[src/rtl/id_ex_fwd_if.sv]
// ID/EX stage bundle: ID-side decode, downstream hazard info and the latched EX outputs.
interface id_ex_fwd_if #(
    parameter int XLEN   = 32,
    parameter int REG_AW = 5,
    parameter int CNT_W  = 16
);
    logic              id_valid;
    logic [REG_AW-1:0] id_rs1;
    logic [REG_AW-1:0] id_rs2;
    logic [XLEN-1:0]   id_rs1_data;
    logic [XLEN-1:0]   id_rs2_data;
    logic [REG_AW-1:0] id_rd;
    logic              id_reg_write;
    logic              id_mem_read;
    logic [REG_AW-1:0] exmem_rd;
    logic              exmem_reg_write;
    logic [REG_AW-1:0] memwb_rd;
    logic              memwb_reg_write;
    logic [XLEN-1:0]   memwb_wdata;
    logic              flush;
    logic              hold;

    logic              ex_valid;
    logic [XLEN-1:0]   ex_rs1_data;
    logic [XLEN-1:0]   ex_rs2_data;
    logic [REG_AW-1:0] ex_rd;
    logic              ex_reg_write;
    logic              ex_mem_read;
    logic [1:0]        fwd_a_sel;
    logic [1:0]        fwd_b_sel;
    logic              stall_id;
    logic [CNT_W-1:0]  lu_stall_cnt;

    modport master (
        output id_valid, id_rs1, id_rs2, id_rs1_data, id_rs2_data, id_rd,
               id_reg_write, id_mem_read, exmem_rd, exmem_reg_write,
               memwb_rd, memwb_reg_write, memwb_wdata, flush, hold,
        input  ex_valid, ex_rs1_data, ex_rs2_data, ex_rd, ex_reg_write,
               ex_mem_read, fwd_a_sel, fwd_b_sel, stall_id, lu_stall_cnt
    );

    modport slave (
        input  id_valid, id_rs1, id_rs2, id_rs1_data, id_rs2_data, id_rd,
               id_reg_write, id_mem_read, exmem_rd, exmem_reg_write,
               memwb_rd, memwb_reg_write, memwb_wdata, flush, hold,
        output ex_valid, ex_rs1_data, ex_rs2_data, ex_rd, ex_reg_write,
               ex_mem_read, fwd_a_sel, fwd_b_sel, stall_id, lu_stall_cnt
    );
endinterface

[src/rtl/id_ex_fwd_stage.sv]
// RV32 ID/EX pipeline register with load-use stall detection and registered
// forwarding selects for the EX operand muxes.
module id_ex_fwd_stage #(
    parameter int XLEN   = 32,
    parameter int REG_AW = 5,
    parameter int CNT_W  = 16
) (
    input logic         clk,
    input logic         reset,
    id_ex_fwd_if.slave  bus
);
    logic            lu_hazard;
    logic            stall;
    logic [1:0]      sel_a;
    logic [1:0]      sel_b;
    logic            byp_a;
    logic            byp_b;
    logic [XLEN-1:0] op_a;
    logic [XLEN-1:0] op_b;

    always_comb begin
        lu_hazard = bus.id_valid && bus.ex_valid && bus.ex_mem_read &&
                    (bus.ex_rd != '0) &&
                    ((bus.ex_rd == bus.id_rs1) || (bus.ex_rd == bus.id_rs2));
        stall = lu_hazard && !bus.hold;
    end

    assign bus.stall_id = stall;

    // Selects describe where the producer will be once this instruction is in EX.
    always_comb begin
        sel_a = 2'b00;
        if (bus.id_rs1 != '0) begin
            if (bus.ex_valid && bus.ex_reg_write && (bus.ex_rd == bus.id_rs1))
                sel_a = 2'b01;
            else if (bus.exmem_reg_write && (bus.exmem_rd == bus.id_rs1))
                sel_a = 2'b10;
        end
    end

    always_comb begin
        sel_b = 2'b00;
        if (bus.id_rs2 != '0) begin
            if (bus.ex_valid && bus.ex_reg_write && (bus.ex_rd == bus.id_rs2))
                sel_b = 2'b01;
            else if (bus.exmem_reg_write && (bus.exmem_rd == bus.id_rs2))
                sel_b = 2'b10;
        end
    end

    // Regfile is read-before-write, so the value retiring this cycle is taken here.
    always_comb begin
        byp_a = bus.memwb_reg_write && (bus.memwb_rd == bus.id_rs1) && (bus.id_rs1 != '0);
        byp_b = bus.memwb_reg_write && (bus.memwb_rd == bus.id_rs2) && (bus.id_rs2 != '0);
        op_a  = byp_a ? bus.memwb_wdata : bus.id_rs1_data;
        op_b  = byp_b ? bus.memwb_wdata : bus.id_rs2_data;
    end

    always_ff @(posedge clk) begin
        if (reset) begin
            bus.ex_valid     <= 1'b0;
            bus.ex_rs1_data  <= '0;
            bus.ex_rs2_data  <= '0;
            bus.ex_rd        <= '0;
            bus.ex_reg_write <= 1'b0;
            bus.ex_mem_read  <= 1'b0;
            bus.fwd_a_sel    <= 2'b00;
            bus.fwd_b_sel    <= 2'b00;
            bus.lu_stall_cnt <= '0;
        end else if (bus.flush) begin
            bus.ex_valid     <= 1'b0;
            bus.ex_reg_write <= 1'b0;
            bus.ex_mem_read  <= 1'b0;
            bus.fwd_a_sel    <= 2'b00;
            bus.fwd_b_sel    <= 2'b00;
        end else if (bus.hold) begin
            bus.ex_valid     <= bus.ex_valid;
        end else if (stall) begin
            bus.ex_valid     <= 1'b0;
            bus.ex_reg_write <= 1'b0;
            bus.ex_mem_read  <= 1'b0;
            bus.fwd_a_sel    <= 2'b00;
            bus.fwd_b_sel    <= 2'b00;
            if (bus.lu_stall_cnt != {CNT_W{1'b1}})
                bus.lu_stall_cnt <= bus.lu_stall_cnt + CNT_W'(1);
        end else begin
            bus.ex_valid     <= bus.id_valid;
            bus.ex_rs1_data  <= op_a;
            bus.ex_rs2_data  <= op_b;
            bus.ex_rd        <= bus.id_rd;
            bus.ex_reg_write <= bus.id_valid && bus.id_reg_write;
            bus.ex_mem_read  <= bus.id_valid && bus.id_mem_read;
            bus.fwd_a_sel    <= sel_a;
            bus.fwd_b_sel    <= sel_b;
        end
    end
endmodule

[src/flat_wrapper.sv]
// flat-port wrapper written by rule: the top's interface ports become plain ports
module id_ex_fwd_stage_flat 
#(
    parameter int XLEN   = 32,
    parameter int REG_AW = 5,
    parameter int CNT_W  = 16
)
  (clk, reset, bus_id_valid, bus_id_rs1, bus_id_rs2, bus_id_rs1_data, bus_id_rs2_data, bus_id_rd, bus_id_reg_write, bus_id_mem_read, bus_exmem_rd, bus_exmem_reg_write, bus_memwb_rd, bus_memwb_reg_write, bus_memwb_wdata, bus_flush, bus_hold, bus_ex_valid, bus_ex_rs1_data, bus_ex_rs2_data, bus_ex_rd, bus_ex_reg_write, bus_ex_mem_read, bus_fwd_a_sel, bus_fwd_b_sel, bus_stall_id, bus_lu_stall_cnt);
  id_ex_fwd_if #(.XLEN(XLEN), .REG_AW(REG_AW), .CNT_W(CNT_W)) bus_i ();
  input logic clk;
  input logic reset;
  input wire logic [$bits(bus_i.id_valid)-1:0] bus_id_valid;
  input wire logic [$bits(bus_i.id_rs1)-1:0] bus_id_rs1;
  input wire logic [$bits(bus_i.id_rs2)-1:0] bus_id_rs2;
  input wire logic [$bits(bus_i.id_rs1_data)-1:0] bus_id_rs1_data;
  input wire logic [$bits(bus_i.id_rs2_data)-1:0] bus_id_rs2_data;
  input wire logic [$bits(bus_i.id_rd)-1:0] bus_id_rd;
  input wire logic [$bits(bus_i.id_reg_write)-1:0] bus_id_reg_write;
  input wire logic [$bits(bus_i.id_mem_read)-1:0] bus_id_mem_read;
  input wire logic [$bits(bus_i.exmem_rd)-1:0] bus_exmem_rd;
  input wire logic [$bits(bus_i.exmem_reg_write)-1:0] bus_exmem_reg_write;
  input wire logic [$bits(bus_i.memwb_rd)-1:0] bus_memwb_rd;
  input wire logic [$bits(bus_i.memwb_reg_write)-1:0] bus_memwb_reg_write;
  input wire logic [$bits(bus_i.memwb_wdata)-1:0] bus_memwb_wdata;
  input wire logic [$bits(bus_i.flush)-1:0] bus_flush;
  input wire logic [$bits(bus_i.hold)-1:0] bus_hold;
  output wire logic [$bits(bus_i.ex_valid)-1:0] bus_ex_valid;
  output wire logic [$bits(bus_i.ex_rs1_data)-1:0] bus_ex_rs1_data;
  output wire logic [$bits(bus_i.ex_rs2_data)-1:0] bus_ex_rs2_data;
  output wire logic [$bits(bus_i.ex_rd)-1:0] bus_ex_rd;
  output wire logic [$bits(bus_i.ex_reg_write)-1:0] bus_ex_reg_write;
  output wire logic [$bits(bus_i.ex_mem_read)-1:0] bus_ex_mem_read;
  output wire logic [$bits(bus_i.fwd_a_sel)-1:0] bus_fwd_a_sel;
  output wire logic [$bits(bus_i.fwd_b_sel)-1:0] bus_fwd_b_sel;
  output wire logic [$bits(bus_i.stall_id)-1:0] bus_stall_id;
  output wire logic [$bits(bus_i.lu_stall_cnt)-1:0] bus_lu_stall_cnt;
  assign bus_i.id_valid = bus_id_valid;
  assign bus_i.id_rs1 = bus_id_rs1;
  assign bus_i.id_rs2 = bus_id_rs2;
  assign bus_i.id_rs1_data = bus_id_rs1_data;
  assign bus_i.id_rs2_data = bus_id_rs2_data;
  assign bus_i.id_rd = bus_id_rd;
  assign bus_i.id_reg_write = bus_id_reg_write;
  assign bus_i.id_mem_read = bus_id_mem_read;
  assign bus_i.exmem_rd = bus_exmem_rd;
  assign bus_i.exmem_reg_write = bus_exmem_reg_write;
  assign bus_i.memwb_rd = bus_memwb_rd;
  assign bus_i.memwb_reg_write = bus_memwb_reg_write;
  assign bus_i.memwb_wdata = bus_memwb_wdata;
  assign bus_i.flush = bus_flush;
  assign bus_i.hold = bus_hold;
  assign bus_ex_valid = bus_i.ex_valid;
  assign bus_ex_rs1_data = bus_i.ex_rs1_data;
  assign bus_ex_rs2_data = bus_i.ex_rs2_data;
  assign bus_ex_rd = bus_i.ex_rd;
  assign bus_ex_reg_write = bus_i.ex_reg_write;
  assign bus_ex_mem_read = bus_i.ex_mem_read;
  assign bus_fwd_a_sel = bus_i.fwd_a_sel;
  assign bus_fwd_b_sel = bus_i.fwd_b_sel;
  assign bus_stall_id = bus_i.stall_id;
  assign bus_lu_stall_cnt = bus_i.lu_stall_cnt;
  id_ex_fwd_stage #(.XLEN(XLEN), .REG_AW(REG_AW), .CNT_W(CNT_W)) u_core (.clk(clk), .reset(reset), .bus(bus_i));
endmodule
[config.mk]
export PLATFORM = ihp-sg13g2
export DESIGN_NAME = id_ex_fwd_stage_flat
export DESIGN_NICKNAME = d
export VERILOG_FILES = /design/src/rtl/id_ex_fwd_if.sv /design/src/rtl/id_ex_fwd_stage.sv /design/src/flat_wrapper.sv
export SDC_FILE = /design/constraint.sdc
export NUM_CORES = 1
export LEC_CHECK = 0
export BUFFER_PORTS_ARGS = -buffer_cell sg13g2_buf_2
export CAP_MARGIN = 10
export CORE_UTILIZATION = 33
export DETAILED_ROUTE_END_ITERATION = 8
export HOLD_SLACK_MARGIN = 0.1
export PLACE_DENSITY_LB_ADDON = 0.2
export SYNTH_ARGS = -nofsm -noshare
export SYNTH_HDL_FRONTEND = slang
export SYNTH_SLANG_ARGS = --single-unit
[constraint.sdc]
create_clock -name clk -period 1.2 [get_ports clk]
set_input_delay 0.06 -clock clk [delete_from_list [all_inputs] [get_ports clk]]
set_output_delay 0.06 -clock clk [all_outputs]
set_load 0.05 [all_outputs]
==> results of run 1 <==
-- synth_stat cells (all sizes together) --
| cell | instances | area [sq um] |
|---|---|---|
| a21oi | 14 | 127.0 |
| a22oi | 6 | 65.09 |
| and3 | 1 | 12.70 |
| and4 | 4 | 58.06 |
| buf | 40 | 560.6 |
| dfrbpq | 92 | 4507 |
| inv | 8 | 43.55 |
| mux2 | 71 | 1288 |
| nand2 | 9 | 65.32 |
| nand2b | 1 | 9.072 |
| nand3 | 2 | 18.14 |
| nand3b | 1 | 12.70 |
| nand4 | 13 | 141.5 |
| nor2 | 77 | 558.8 |
| nor2b | 74 | 675.0 |
| nor3 | 71 | 723.9 |
| nor4 | 5 | 54.43 |
| o21ai | 13 | 117.9 |
| or2 | 3 | 27.22 |
| or3 | 10 | 127.0 |
| or4 | 4 | 58.06 |
| tiehi | 1 | 7.258 |
| xnor2 | 16 | 232.2 |
| xor2 | 16 | 232.2 |
-- area by class of cell --
type | count | area [sq um]
clock inverter | 4 | 21.77
inverter | 8 | 43.55
clock buffer | 28 | 829.2
timing repair buffer | 474 | 6058
fill | 1499 | 11860
multi-input combinational | 411 | 5140
sequential | 92 | 4532
tie | 92 | 667.7
-- path summary, 6_finish.rpt --
check	to	slack, ns
hold reg to reg	u_core.bus.ex_rs2_data[2]$_SDFFE_PP0P_	0.29
hold / removal	u_core.bus.ex_valid$_SDFFE_PP0N_	0.13
setup / recovery	u_core.bus.ex_rs2_data[1]$_SDFFE_PP0P_	-0.21
setup reg to reg	u_core.bus.ex_rs2_data[1]$_SDFFE_PP0P_	-0.21
-- cells in the final DEF (no fill, tap or decap), types with 2 or more instances in the layout --
cell type	synthesis	final
xor2_1	16	16
dlygate4sd3_1	0	112
inv_1	8	12
nor2b_2	1	55
buf_1	13	89
buf_2	7	236
xnor2_1	16	16
nor2_1	77	52
nor2_2	0	25
a21oi_2	0	8
o21ai_1	13	13
nor3_2	11	37
a22oi_1	6	6
dfrbpq_2	0	14
tiehi	1	92
buf_16	1	36
buf_8	9	24
or3_1	10	10
nand2_1	9	8
a21oi_1	14	6
nor4_1	5	4
and4_1	4	4
dfrbpq_1	92	78
nand4_1	13	13
or4_1	4	4
or2_1	3	2
mux2_1	71	71
nor3_1	60	34
nor2b_1	73	19
nand3_1	2	2
buf_4	10	5
-- state kept, by name (all words and copies together) (netlist names) --
register	count
u_core.bus.ex_reg_write	1
u_core.bus.ex_mem_read	1
u_core.bus.ex_valid	1
u_core.bus.fwd_b_sel	2
u_core.bus.ex_rd	5
u_core.bus.ex_rs1_data	32
u_core.bus.fwd_a_sel	2
u_core.bus.lu_stall_cnt	16
u_core.bus.ex_rs2_data	32
-- cells by family after synthesis --
group	after synthesis	share of synthesized area (%)
compound gates	33	3.189
xor+xnor	32	4.777
buf+inv	48	6.214
flops	92	46.35
mux	71	13.25
other cells	1	0.07464
simple gates	275	26.14
-- per-stage QoR --
| step | cell area (sq um) | total power (uW) | TNS (ns) |
|---|---|---|---|
| after floorplan | 10540 | 5076 | -7.965 |
| after global placement | 13150 | 5497 | -9.292 |
| after detailed placement | 13150 | 5502 | -8.714 |
| after CTS | 16600 | 8974 | -12.74 |
| after global routing | 17290 | 9331 | -22.48 |
| final | 17290 | 9021 | -14.53 |
-- routing by layer --
metal / vias to the layer above / routed length (um) / track usage (%)
Metal1: 2982 / - / -
Metal2: 2485 / 15400 / 21.16
Metal3: 110 / 11820 / 13.56
Metal4: 0 / 1048 / 0.5724
Metal5: - / 0 / 0
-- repair_timing --
action | CTS | global route
endpoints found under the setup margin | 86 | 93
setup buffers | 15 | 7
gates resized for setup | 85 | 93
pin swaps | 35 | 36
endpoints found under the hold margin | 82 | 0
hold buffers | 112 | 0
-- power groups by stage --
stage                     Clock, uW  Combinational, uW  Sequential (uW)
final                          3100               1530             4390
after global routing           3300               1630             4400
after CTS                      3180               1410             4380
after detailed placement          0               1080             4420
after global placement            0               1080             4420
after floorplan                   0                434             4640
-- worst register-to-register path, stage delays in order (launching register included) --
cell and delay (ns):
dfrbpq_2 0.21, xor2_1 0.12, nor3_2 0.12, a22oi_1 0.11, buf_1 0.10, o21ai_1 0.14, buf_8 0.16, buf_16 0.11
buf_8 0.07, nor2b_2 0.10, nor3_2 0.05
==> flow_metrics.env, run 1 <==
export IMPL_crit_path_start_kind="flop"
export IMPL_avgSynthCellArea_sq_um=17.61
export IMPL_r2r_cells=10
export IMPL_p_int_uw=7264
export IMPL_ir_drop_mv=5.955
export IMPL_p_leak_uw=0.9100
export IMPL_wl_per_cell_um=25.49
export IMPL_violations="max-fanout violations, negative setup slack"
export IMPL_layout_setup_ws_ns=-0.2079
export IMPL_worstHoldStart="bus_hold"
export IMPL_taps=0
export IMPL_dp_cells=944
export IMPL_synth_area_sq_um=9723
export IMPL_hp_class="input port to flop"
export IMPL_grt_pass1_wl_um=41180
export IMPL_switching_power_uw=1756
export IMPL_place_congestion=0.5781
export IMPL_fmax_ghz=0.7103
export IMPL_grt_antenna_before_repair=0
export IMPL_drt_iter0_drc=285
export IMPL_crit_buf_inv=4
export IMPL_rows=45
export IMPL_clk_pin_slew_worst_paths_ns=0.03
export IMPL_r2r_start="u_core.bus.ex_rd[2]$_SDFFE_PP0P_"
export IMPL_setup_violations=90
export IMPL_period_minus_slack_ns=1.408
export IMPL_seq_area_frac_synth_pct=46.35
export IMPL_dieArea_sq_um=42710
export IMPL_dpl_hpwl_um=19800
export IMPL_path_cells="xor2_1 -> nor3_2 -> a22oi_1 -> buf_1 -> o21ai_1 -> buf_8 -> buf_16 -> buf_8 -> nor2b_2 -> nor3_2"
export IMPL_worstMarginPinSlew_ns=0.2452
export IMPL_fin_crit_sh_pct=117.3
export IMPL_ys_warn_count=1
export IMPL_grt_ovfl_total=0
export IMPL_p_comb_share_pct=17.0
export IMPL_slew_headroom_pct=90.22
export IMPL_synthDistinctLibCells=30
export IMPL_setup_worst_path_class="flop to flop"
export IMPL_startpoint="u_core.bus.ex_rd[2]$_SDFFE_PP0P_"
export IMPL_io_pins=223
export IMPL_cp_max_fo=8
export IMPL_cp_top_family="buffers and inverters"
export IMPL_grt_pass1_vias=6059
export IMPL_worstPathRequired_ns=1.37
export IMPL_cts_sinks=92
export IMPL_cp_depth=10
export IMPL_drt_pass1_iterations=4
export IMPL_cts_tree="done"
export IMPL_initial_core_util_pct=33.36
export IMPL_core_sq_um=29150
export IMPL_fin_util_pct=59.33
export IMPL_rsz0062_at_grt="yes"
export IMPL_fin_cells=1109
export IMPL_die_y_um=206.7
export IMPL_drv_cap=0
export IMPL_io_buffers=222
export IMPL_hold_violations=0
export IMPL_clk_path_buf_depth=2
export IMPL_root_buffer="buf_8"
export IMPL_drc=0
export IMPL_pwr_density_cell_nw_per_um2=521.7
export IMPL_numCtsBuffers=17
export IMPL_ant_nets=0
export IMPL_routed_via_count=5577
export IMPL_swShare_pct=19.47
export IMPL_clkLatencyLatePin_ns=0.30
export IMPL_drive_above_1_share_pct=39.95
export IMPL_hold_ws_ns=0.1318
export IMPL_critical_path_slowest_cell="dfrbpq_2"
export IMPL_finalNetCount=1226
export IMPL_pwr_share_clk_pct=34.3
export IMPL_status="finished with violations"
export IMPL_grt_total_usage_pct=8.618
export IMPL_dieWidth_um=206.7
export IMPL_viasPerCell=5.029
export IMPL_drv_slew=0
export IMPL_drv_fanout=1
export IMPL_syn_to_final_growth_pct=77.85
export IMPL_skew_ns=0.01005
export IMPL_grt_max_degree=17
export IMPL_htree_levels=4
export IMPL_ys_ff_latch=92
export IMPL_dp_slack_ns=-0.1451
export IMPL_whs_path_depth=4
export IMPL_antennaDiodeCount=0
export IMPL_finalWirelength_um=28260
export IMPL_worst_ep_arrival_time_ns=1.58
export IMPL_p_seq_share_pct=48.7
export IMPL_synth_cells=552
export IMPL_endpoint_kind="flop"
export IMPL_critPathMaxStageDelay_ns=0.21
No activity file was read; power rests on OpenSTA's default activity.
==> run 2, diff against run 1 <==
--- a/config.mk
+++ b/config.mk
@@ -11,6 +11,7 @@
 export DETAILED_ROUTE_END_ITERATION = 8
 export HOLD_SLACK_MARGIN = 0.1
 export PLACE_DENSITY_LB_ADDON = 0.2
+export SETUP_SLACK_MARGIN = 0.02
 export SYNTH_ARGS = -nofsm -noshare
 export SYNTH_HDL_FRONTEND = slang
 export SYNTH_SLANG_ARGS = --single-unit
==> constraint.sdc (replaced) <==
create_clock -name clk -period 1.8 [get_ports clk]
set_input_delay 0.09 -clock clk [delete_from_list [all_inputs] [get_ports clk]]
set_output_delay 0.09 -clock clk [all_outputs]
set_load 0.05 [all_outputs]
==> run 2 against run 1 <==
- highest routed layer is now Metal5
- power decreased by 36%
- non-clock buffer count decreased by 65
- largest cell class unchanged
- design area is 12% lower
- flip-flop and latch count unchanged
- the run ends with max-fanout violations unresolved
- critical endpoint is now u_core.bus.ex_rs1_data[19]$_SDFFE_PP0P_
==> flow_metrics.env, run 2 (synthesis gave the netlist of run 1 again) <==
export IMPL_hp_class="input port to flop"
export IMPL_numCtsBuffers=17
export IMPL_final_cell_mix="buf_2, dlygate4sd3_1, dfrbpq_1, tiehi, nor2_1"
export IMPL_io_buffers=222
export IMPL_ant_nets=0
export IMPL_viasPerCell=5.045
export IMPL_rsz0062_at_grt="no"
export IMPL_grt_pass1_wl_um=38020
export IMPL_p_int_uw=4661
export IMPL_switching_power_uw=1098
export IMPL_pwr_density_cell_nw_per_um2=378.0
export IMPL_finalSetupTns_ns=0
export IMPL_dieWidth_um=206.7
export IMPL_worst_ep_arrival_time_ns=1.82
export IMPL_cp_endpoint="u_core.bus.ex_rs1_data[19]$_SDFFE_PP0P_"
export IMPL_drv_slew=0
export IMPL_grt_pass1_vias=5549
export IMPL_setup_worst_path_class="flop to flop"
export IMPL_fin_crit_sh_pct=91.38
export IMPL_drive_above_1_share_pct=25.75
export IMPL_drv_cap=0
export IMPL_slew_headroom_pct=89.77
export IMPL_wl_metal3_um=10940
export IMPL_p_comb_share_pct=14.9
export IMPL_cp_max_fo=8
export IMPL_startpoint="u_core.bus.ex_rd[4]$_SDFFE_PP0P_"
export IMPL_cts_sinks=92
export IMPL_taps=0
export IMPL_initial_core_util_pct=33.36
export IMPL_cts_tree="done"
export IMPL_dr_wl_metal4_um=365
export IMPL_wl_per_cell_um=24.64
export IMPL_pwr_share_clk_pct=34.4
export IMPL_endpoint_kind="flop"
export IMPL_die_y_um=206.7
export IMPL_top_layer_used="Metal5"
export IMPL_multi_input_area_sq_um=4605
export IMPL_htree_levels=4
export IMPL_antennaDiodeCount=0
export IMPL_skew_ns=0.003845
export IMPL_status="finished with violations"
export IMPL_place_congestion=0.5854
export IMPL_r2r_start="u_core.bus.ex_rd[4]$_SDFFE_PP0P_"
export IMPL_period_minus_slack_ns=1.645
export IMPL_seqCellArea_sq_um=4507
export IMPL_dpl_hpwl_um=18910
export IMPL_crit_path_start_kind="flop"
export IMPL_io_pins=223
export IMPL_p_leak_uw=0.9951
export IMPL_finalWirelength_um=25460
export IMPL_grt_total_usage_pct=7.937
export IMPL_grt_antenna_before_repair=0
export IMPL_ir_drop_mv=6.526
export IMPL_clk_pin_slew_worst_paths_ns=0.03
export IMPL_fill_cells=1624
export IMPL_routed_via_count=5211
export IMPL_ff2ff_setup_slack_ns=0.16
export IMPL_worstMarginPinSlew_ns=0.2564
export IMPL_core_sq_um=29150
export IMPL_grt_ovfl_total=0
export IMPL_grt_max_degree=17
export IMPL_violations="max-fanout violations"
export IMPL_layout_commonest_cell="buf_2"
export IMPL_finalPower_uw=5760
export IMPL_drv_fanout=1
export IMPL_clkLatencyLatePin_ns=0.30
export IMPL_root_buffer="buf_8"
export IMPL_drt_pass1_iterations=4
export IMPL_worstPathRequired_ns=1.97
export IMPL_hold_violations=0
export IMPL_drt_iter0_drc=237
export IMPL_fin_util_pct=52.28
export IMPL_drc=0
export IMPL_syn_to_final_growth_pct=56.73
export IMPL_rr_endpoint="u_core.bus.ex_rs1_data[19]$_SDFFE_PP0P_"
export IMPL_finalNetCount=1161
export IMPL_clk_path_buf_depth=2
export IMPL_drt_metal2_wl_um=14150
export IMPL_dieArea_sq_um=42710
export IMPL_rows=45
export IMPL_swShare_pct=19.06
export IMPL_setup_violations=0
export IMPL_fmax_ghz=0.6079
export IMPL_p_seq_share_pct=50.7
export IMPL_top_regs="u_core.bus.ex_rs1_data x32, u_core.bus.ex_rs2_data x32, u_core.bus.lu_stall_cnt x16"
export IMPL_r2r_cells=9
[run 2: metrics by stage]
step,cell area [sq um],worst slack (ns),std cells,hold slack [ns]
6_report,15240,0.1551,1033,0.1004
2_1_floorplan,10380,0.2108,643,0.2103
3_3_place_gp,12290,0.2100,878,0.2886
4_1_cts,15230,0.1426,1032,0.1001
5_1_grt,15240,0.03049,1033,0.1009
3_5_place_dp,12290,0.1581,878,0.2895
[run 2: worst min-delay path by stage]
stage	from	endpoint	slack, ns	depth (start not counted)
detailed placement	bus_id_reg_write	u_core.bus.ex_reg_write$_SDFFE_PP0N_	0.29	3
CTS	bus_memwb_wdata[3]	u_core.bus.ex_rs1_data[3]$_SDFFE_PP0P_	0.10	4
floorplan	bus_id_valid	u_core.bus.ex_mem_read$_SDFFE_PP0N_	0.21	2
global placement	bus_id_mem_read	u_core.bus.ex_mem_read$_SDFFE_PP0N_	0.29	3
global route	bus_memwb_wdata[3]	u_core.bus.ex_rs1_data[3]$_SDFFE_PP0P_	0.10	4
finish	bus_memwb_wdata[3]	u_core.bus.ex_rs1_data[3]$_SDFFE_PP0P_	0.10	4
[run 2: power by group through the flow]
| stage | clock network (uW) | logic [uW] | registers [uW] |
|---|---|---|---|
| 2_1_floorplan | 0 | 281 | 3090 |
| 3_3_place_gp | 0 | 665 | 2940 |
| 3_5_place_dp | 0 | 667 | 2950 |
| 4_1_cts | 2040 | 850 | 2920 |
| 5_1_grt | 2110 | 920 | 2930 |
| 6_report | 1980 | 860 | 2920 |
[run 2: layer usage]
metal	vias up	GRT usage, %
Metal5	-	0
Metal4	2	0
Metal3	59	12.45
Metal2	2324	20.06
Metal1	2826	-
[run 2: timing repair]
item                       4_1_cts  5_1_grt
setup buffers                    0        1
hold buffers                   133        0
setup endpoints to repair        0       15
hold endpoints to repair        75        0
resized for setup                0        0
[run 2: worst max-delay path, stage by stage (launching register included)]
cell      delay [ns]
dfrbpq_1        0.22
xor2_1          0.13
nor3_2          0.12
a22oi_1         0.19
o21ai_1         0.19
buf_2           0.16
buf_4           0.14
buf_1           0.16
nor2b_1         0.15
nor3_1          0.05
[run 2: area by class of cell]
type | instances | share of cell area, %
repair buffers | 409 | 30.48
multi-input cells | 411 | 30.22
flip-flops and latches | 92 | 29.58
clock buffers | 17 | 4.917
tie cells | 92 | 4.381
inverters | 8 | 0.2857
clock inverters | 4 | 0.1429
==> run 3, diff against run 2 <==
--- a/config.mk
+++ b/config.mk
@@ -7,7 +7,9 @@
 export LEC_CHECK = 0
 export BUFFER_PORTS_ARGS = -buffer_cell sg13g2_buf_2
 export CAP_MARGIN = 10
+export CORE_ASPECT_RATIO = 1.25
 export CORE_UTILIZATION = 33
+export CTS_CLUSTER_SIZE = 7
 export DETAILED_ROUTE_END_ITERATION = 8
 export HOLD_SLACK_MARGIN = 0.1
 export PLACE_DENSITY_LB_ADDON = 0.2
==> run 3 against run 2 <==
- the flow still finishes with violations (max-fanout violations)
- die area rose by 0.17%
- clock skew fell by 0.0017 ns
- worst setup slack improved by 0.0049 ns
- global-route usage fell by 0.059 points
- sequential share of layout area rose by 0.085 points
- power fell by 0.47%
- flip-flop and latch count did not move
- critical endpoint is now u_core.bus.ex_rs1_data[11]$_SDFFE_PP0P_
- highest routed layer is now Metal4
==> flow_metrics.env, run 3 (synthesis gave the netlist of run 1 again) <==
export IMPL_dp_slack_ns=0.2274
export IMPL_grt_max_degree=17
export IMPL_drv_slew=0
export IMPL_place_congestion=0.5752
export IMPL_multi_input_area_sq_um=4607
export IMPL_layout_commonest_cell="buf_2"
export IMPL_period_minus_slack_ns=1.640
export IMPL_rsz0062_at_grt="no"
export IMPL_r2r_start="u_core.bus.ex_rd[0]$_SDFFE_PP0P_"
export IMPL_worstHoldStart="bus_id_rs2_data[11]"
export IMPL_slew_headroom_pct=84.91
export IMPL_p_leak_uw=0.9824
export IMPL_hp_class="input port to flop"
export IMPL_grt_antenna_before_repair=0
export IMPL_fill_cells=1613
export IMPL_dieArea_sq_um=42780
export IMPL_drt_iter0_drc=224
export IMPL_clkLatencyLatePin_ns=0.29
export IMPL_initial_core_util_pct=33.60
export IMPL_drc=0
export IMPL_critical_path_slowest_cell="or4_1"
export IMPL_whs_path_depth=4
export IMPL_drive_above_1_share_pct=25.44
export IMPL_ff2ff_setup_slack_ns=0.21
export IMPL_dpl_hpwl_um=19400
export IMPL_cts_sinks=92
export IMPL_rr_endpoint="u_core.bus.ex_rs1_data[8]$_SDFFE_PP0P_"
export IMPL_htree_levels=4
export IMPL_endpoint_kind="flop"
export IMPL_taps=0
export IMPL_dieWidth_um=188.5
export IMPL_finalWirelength_um=25060
export IMPL_finalNetCount=1158
export IMPL_grt_total_usage_pct=7.878
export IMPL_die_y_um=226.9
export IMPL_setup_worst_path_class="input port to flop"
export IMPL_hold_violations=0
export IMPL_clk_path_buf_depth=2
export IMPL_root_buffer="buf_8"
export IMPL_drv_cap=0
export IMPL_syn_to_final_growth_pct=56.28
export IMPL_holdPathEnd="u_core.bus.ex_rs2_data[11]$_SDFFE_PP0P_"
export IMPL_crit_path_start_kind="input port"
export IMPL_grt_pass1_wl_um=38170
export IMPL_grt_ovfl_total=0
export IMPL_antennaDiodeCount=0
export IMPL_cts_setup_buffers=0
export IMPL_fin_util_pct=52.51
export IMPL_setup_violations=0
export IMPL_wl_per_cell_um=24.33
export IMPL_status="finished with violations"
export IMPL_hold_ws_ns=0.1072
export IMPL_io_pins=223
export IMPL_fin_crit_sh_pct=91.11
export IMPL_rows=50
export IMPL_violations="max-fanout violations"
export IMPL_io_buffers=222
export IMPL_ir_drop_mv=4.744
export IMPL_numCtsBuffers=17
export IMPL_skew_ns=0.002137
export IMPL_routed_via_count=5139
export IMPL_layout_setup_ws_ns=0.1601
export IMPL_clk_pin_slew_worst_paths_ns=0.03
export IMPL_viasPerCell=4.989
export IMPL_worstPathRequired_ns=1.97
export IMPL_finalSetupTns_ns=0
export IMPL_final_cell_mix="buf_2, dlygate4sd3_1, dfrbpq_1, tiehi, nor2_1"
export IMPL_finalPower_uw=5733
export IMPL_drv_fanout=1
export IMPL_grt_pass1_vias=5508
export IMPL_cts_tree="done"
export IMPL_seqCellArea_sq_um=4507
export IMPL_core_sq_um=28940
export IMPL_pwr_density_cell_nw_per_um2=377.3
export IMPL_worstMarginPinSlew_ns=0.3784
export IMPL_drt_pass1_iterations=4
export IMPL_cp_max_fo=8
export IMPL_top_regs="u_core.bus.ex_rs1_data x32, u_core.bus.ex_rs2_data x32, u_core.bus.lu_stall_cnt x16"
export IMPL_fmax_ghz=0.6098
export IMPL_r2r_cells=9
export IMPL_ant_nets=0
export IMPL_critPathMaxStageDelay_ns=0.39
export IMPL_worst_ep_arrival_time_ns=1.81
export IMPL_path_cells="buf_2 -> nor4_1 -> nor2b_1 -> or4_1 -> buf_1 -> mux2_1 -> dlygate4sd3_1 -> nor2_1 -> nor3_1"
-- run 3: what timing repair did --
item,CTS,global route
hold buffers,125,0
resized for setup,0,1
setup endpoints to repair,0,1
endpoints found under the hold margin,73,0
-- run 3: critical path, delay by kind of cell --
| family | cells | cell delay [ns] |
|---|---|---|
| muxes | 1 | 0.18 |
| buffers and inverters | 3 | 0.69 |
| and+or+nand+nor | 5 | 0.87 |
-- run 3: worst max path at each step --
stage	start	end	slack, ns
2_1_floorplan	u_core.bus.ex_rd[4]$_SDFFE_PP0P_	u_core.bus.fwd_a_sel[1]$_SDFFE_PP0N_	0.21
3_3_place_gp	bus_id_rs2[3]	u_core.bus.ex_rs2_data[28]$_SDFFE_PP0P_	0.20
3_5_place_dp	bus_id_rs2[3]	u_core.bus.ex_rs2_data[0]$_SDFFE_PP0P_	0.23
4_1_cts	bus_id_rs2[3]	u_core.bus.ex_rs2_data[26]$_SDFFE_PP0P_	0.16
5_1_grt	u_core.bus.ex_rd[0]$_SDFFE_PP0P_	u_core.bus.ex_rs1_data[10]$_SDFFE_PP0P_	0.04
6_report	bus_id_rs1[0]	u_core.bus.ex_rs1_data[11]$_SDFFE_PP0P_	0.16
-- run 3: routing by layer --
layer | GRT usage, % | vias to the layer above | routed length (um)
Metal2 | 21.26 | 2267 | 14560
Metal1 | - | 2823 | -
Metal5 | 0 | - | 0
Metal4 | 0 | 0 | 238
Metal3 | 11.43 | 49 | 10270
-- run 3: final cells by class --
type | count | share of cell area, %
inverter | 8 | 0.2866
tie | 92 | 4.394
clock inverter | 4 | 0.1433
clock buffer | 17 | 4.931
multi-input combinational | 411 | 30.32
sequential | 92 | 29.66
timing repair buffer | 406 | 30.27
-- run 3: metrics by stage --
stage / area [sq um] / std cells
3_5_place_dp: 12380 / 884
3_3_place_gp: 12380 / 884
6_report: 15200 / 1030
2_1_floorplan: 10380 / 643
5_1_grt: 15200 / 1030
4_1_cts: 15190 / 1030
-- run 3: report_power, final --
group / internal, uW / switching, uW
Clock: 1340 / 627
Sequential: 2880 / 36.2
Combinational: 436 / 415
Total: 4650 / 1080
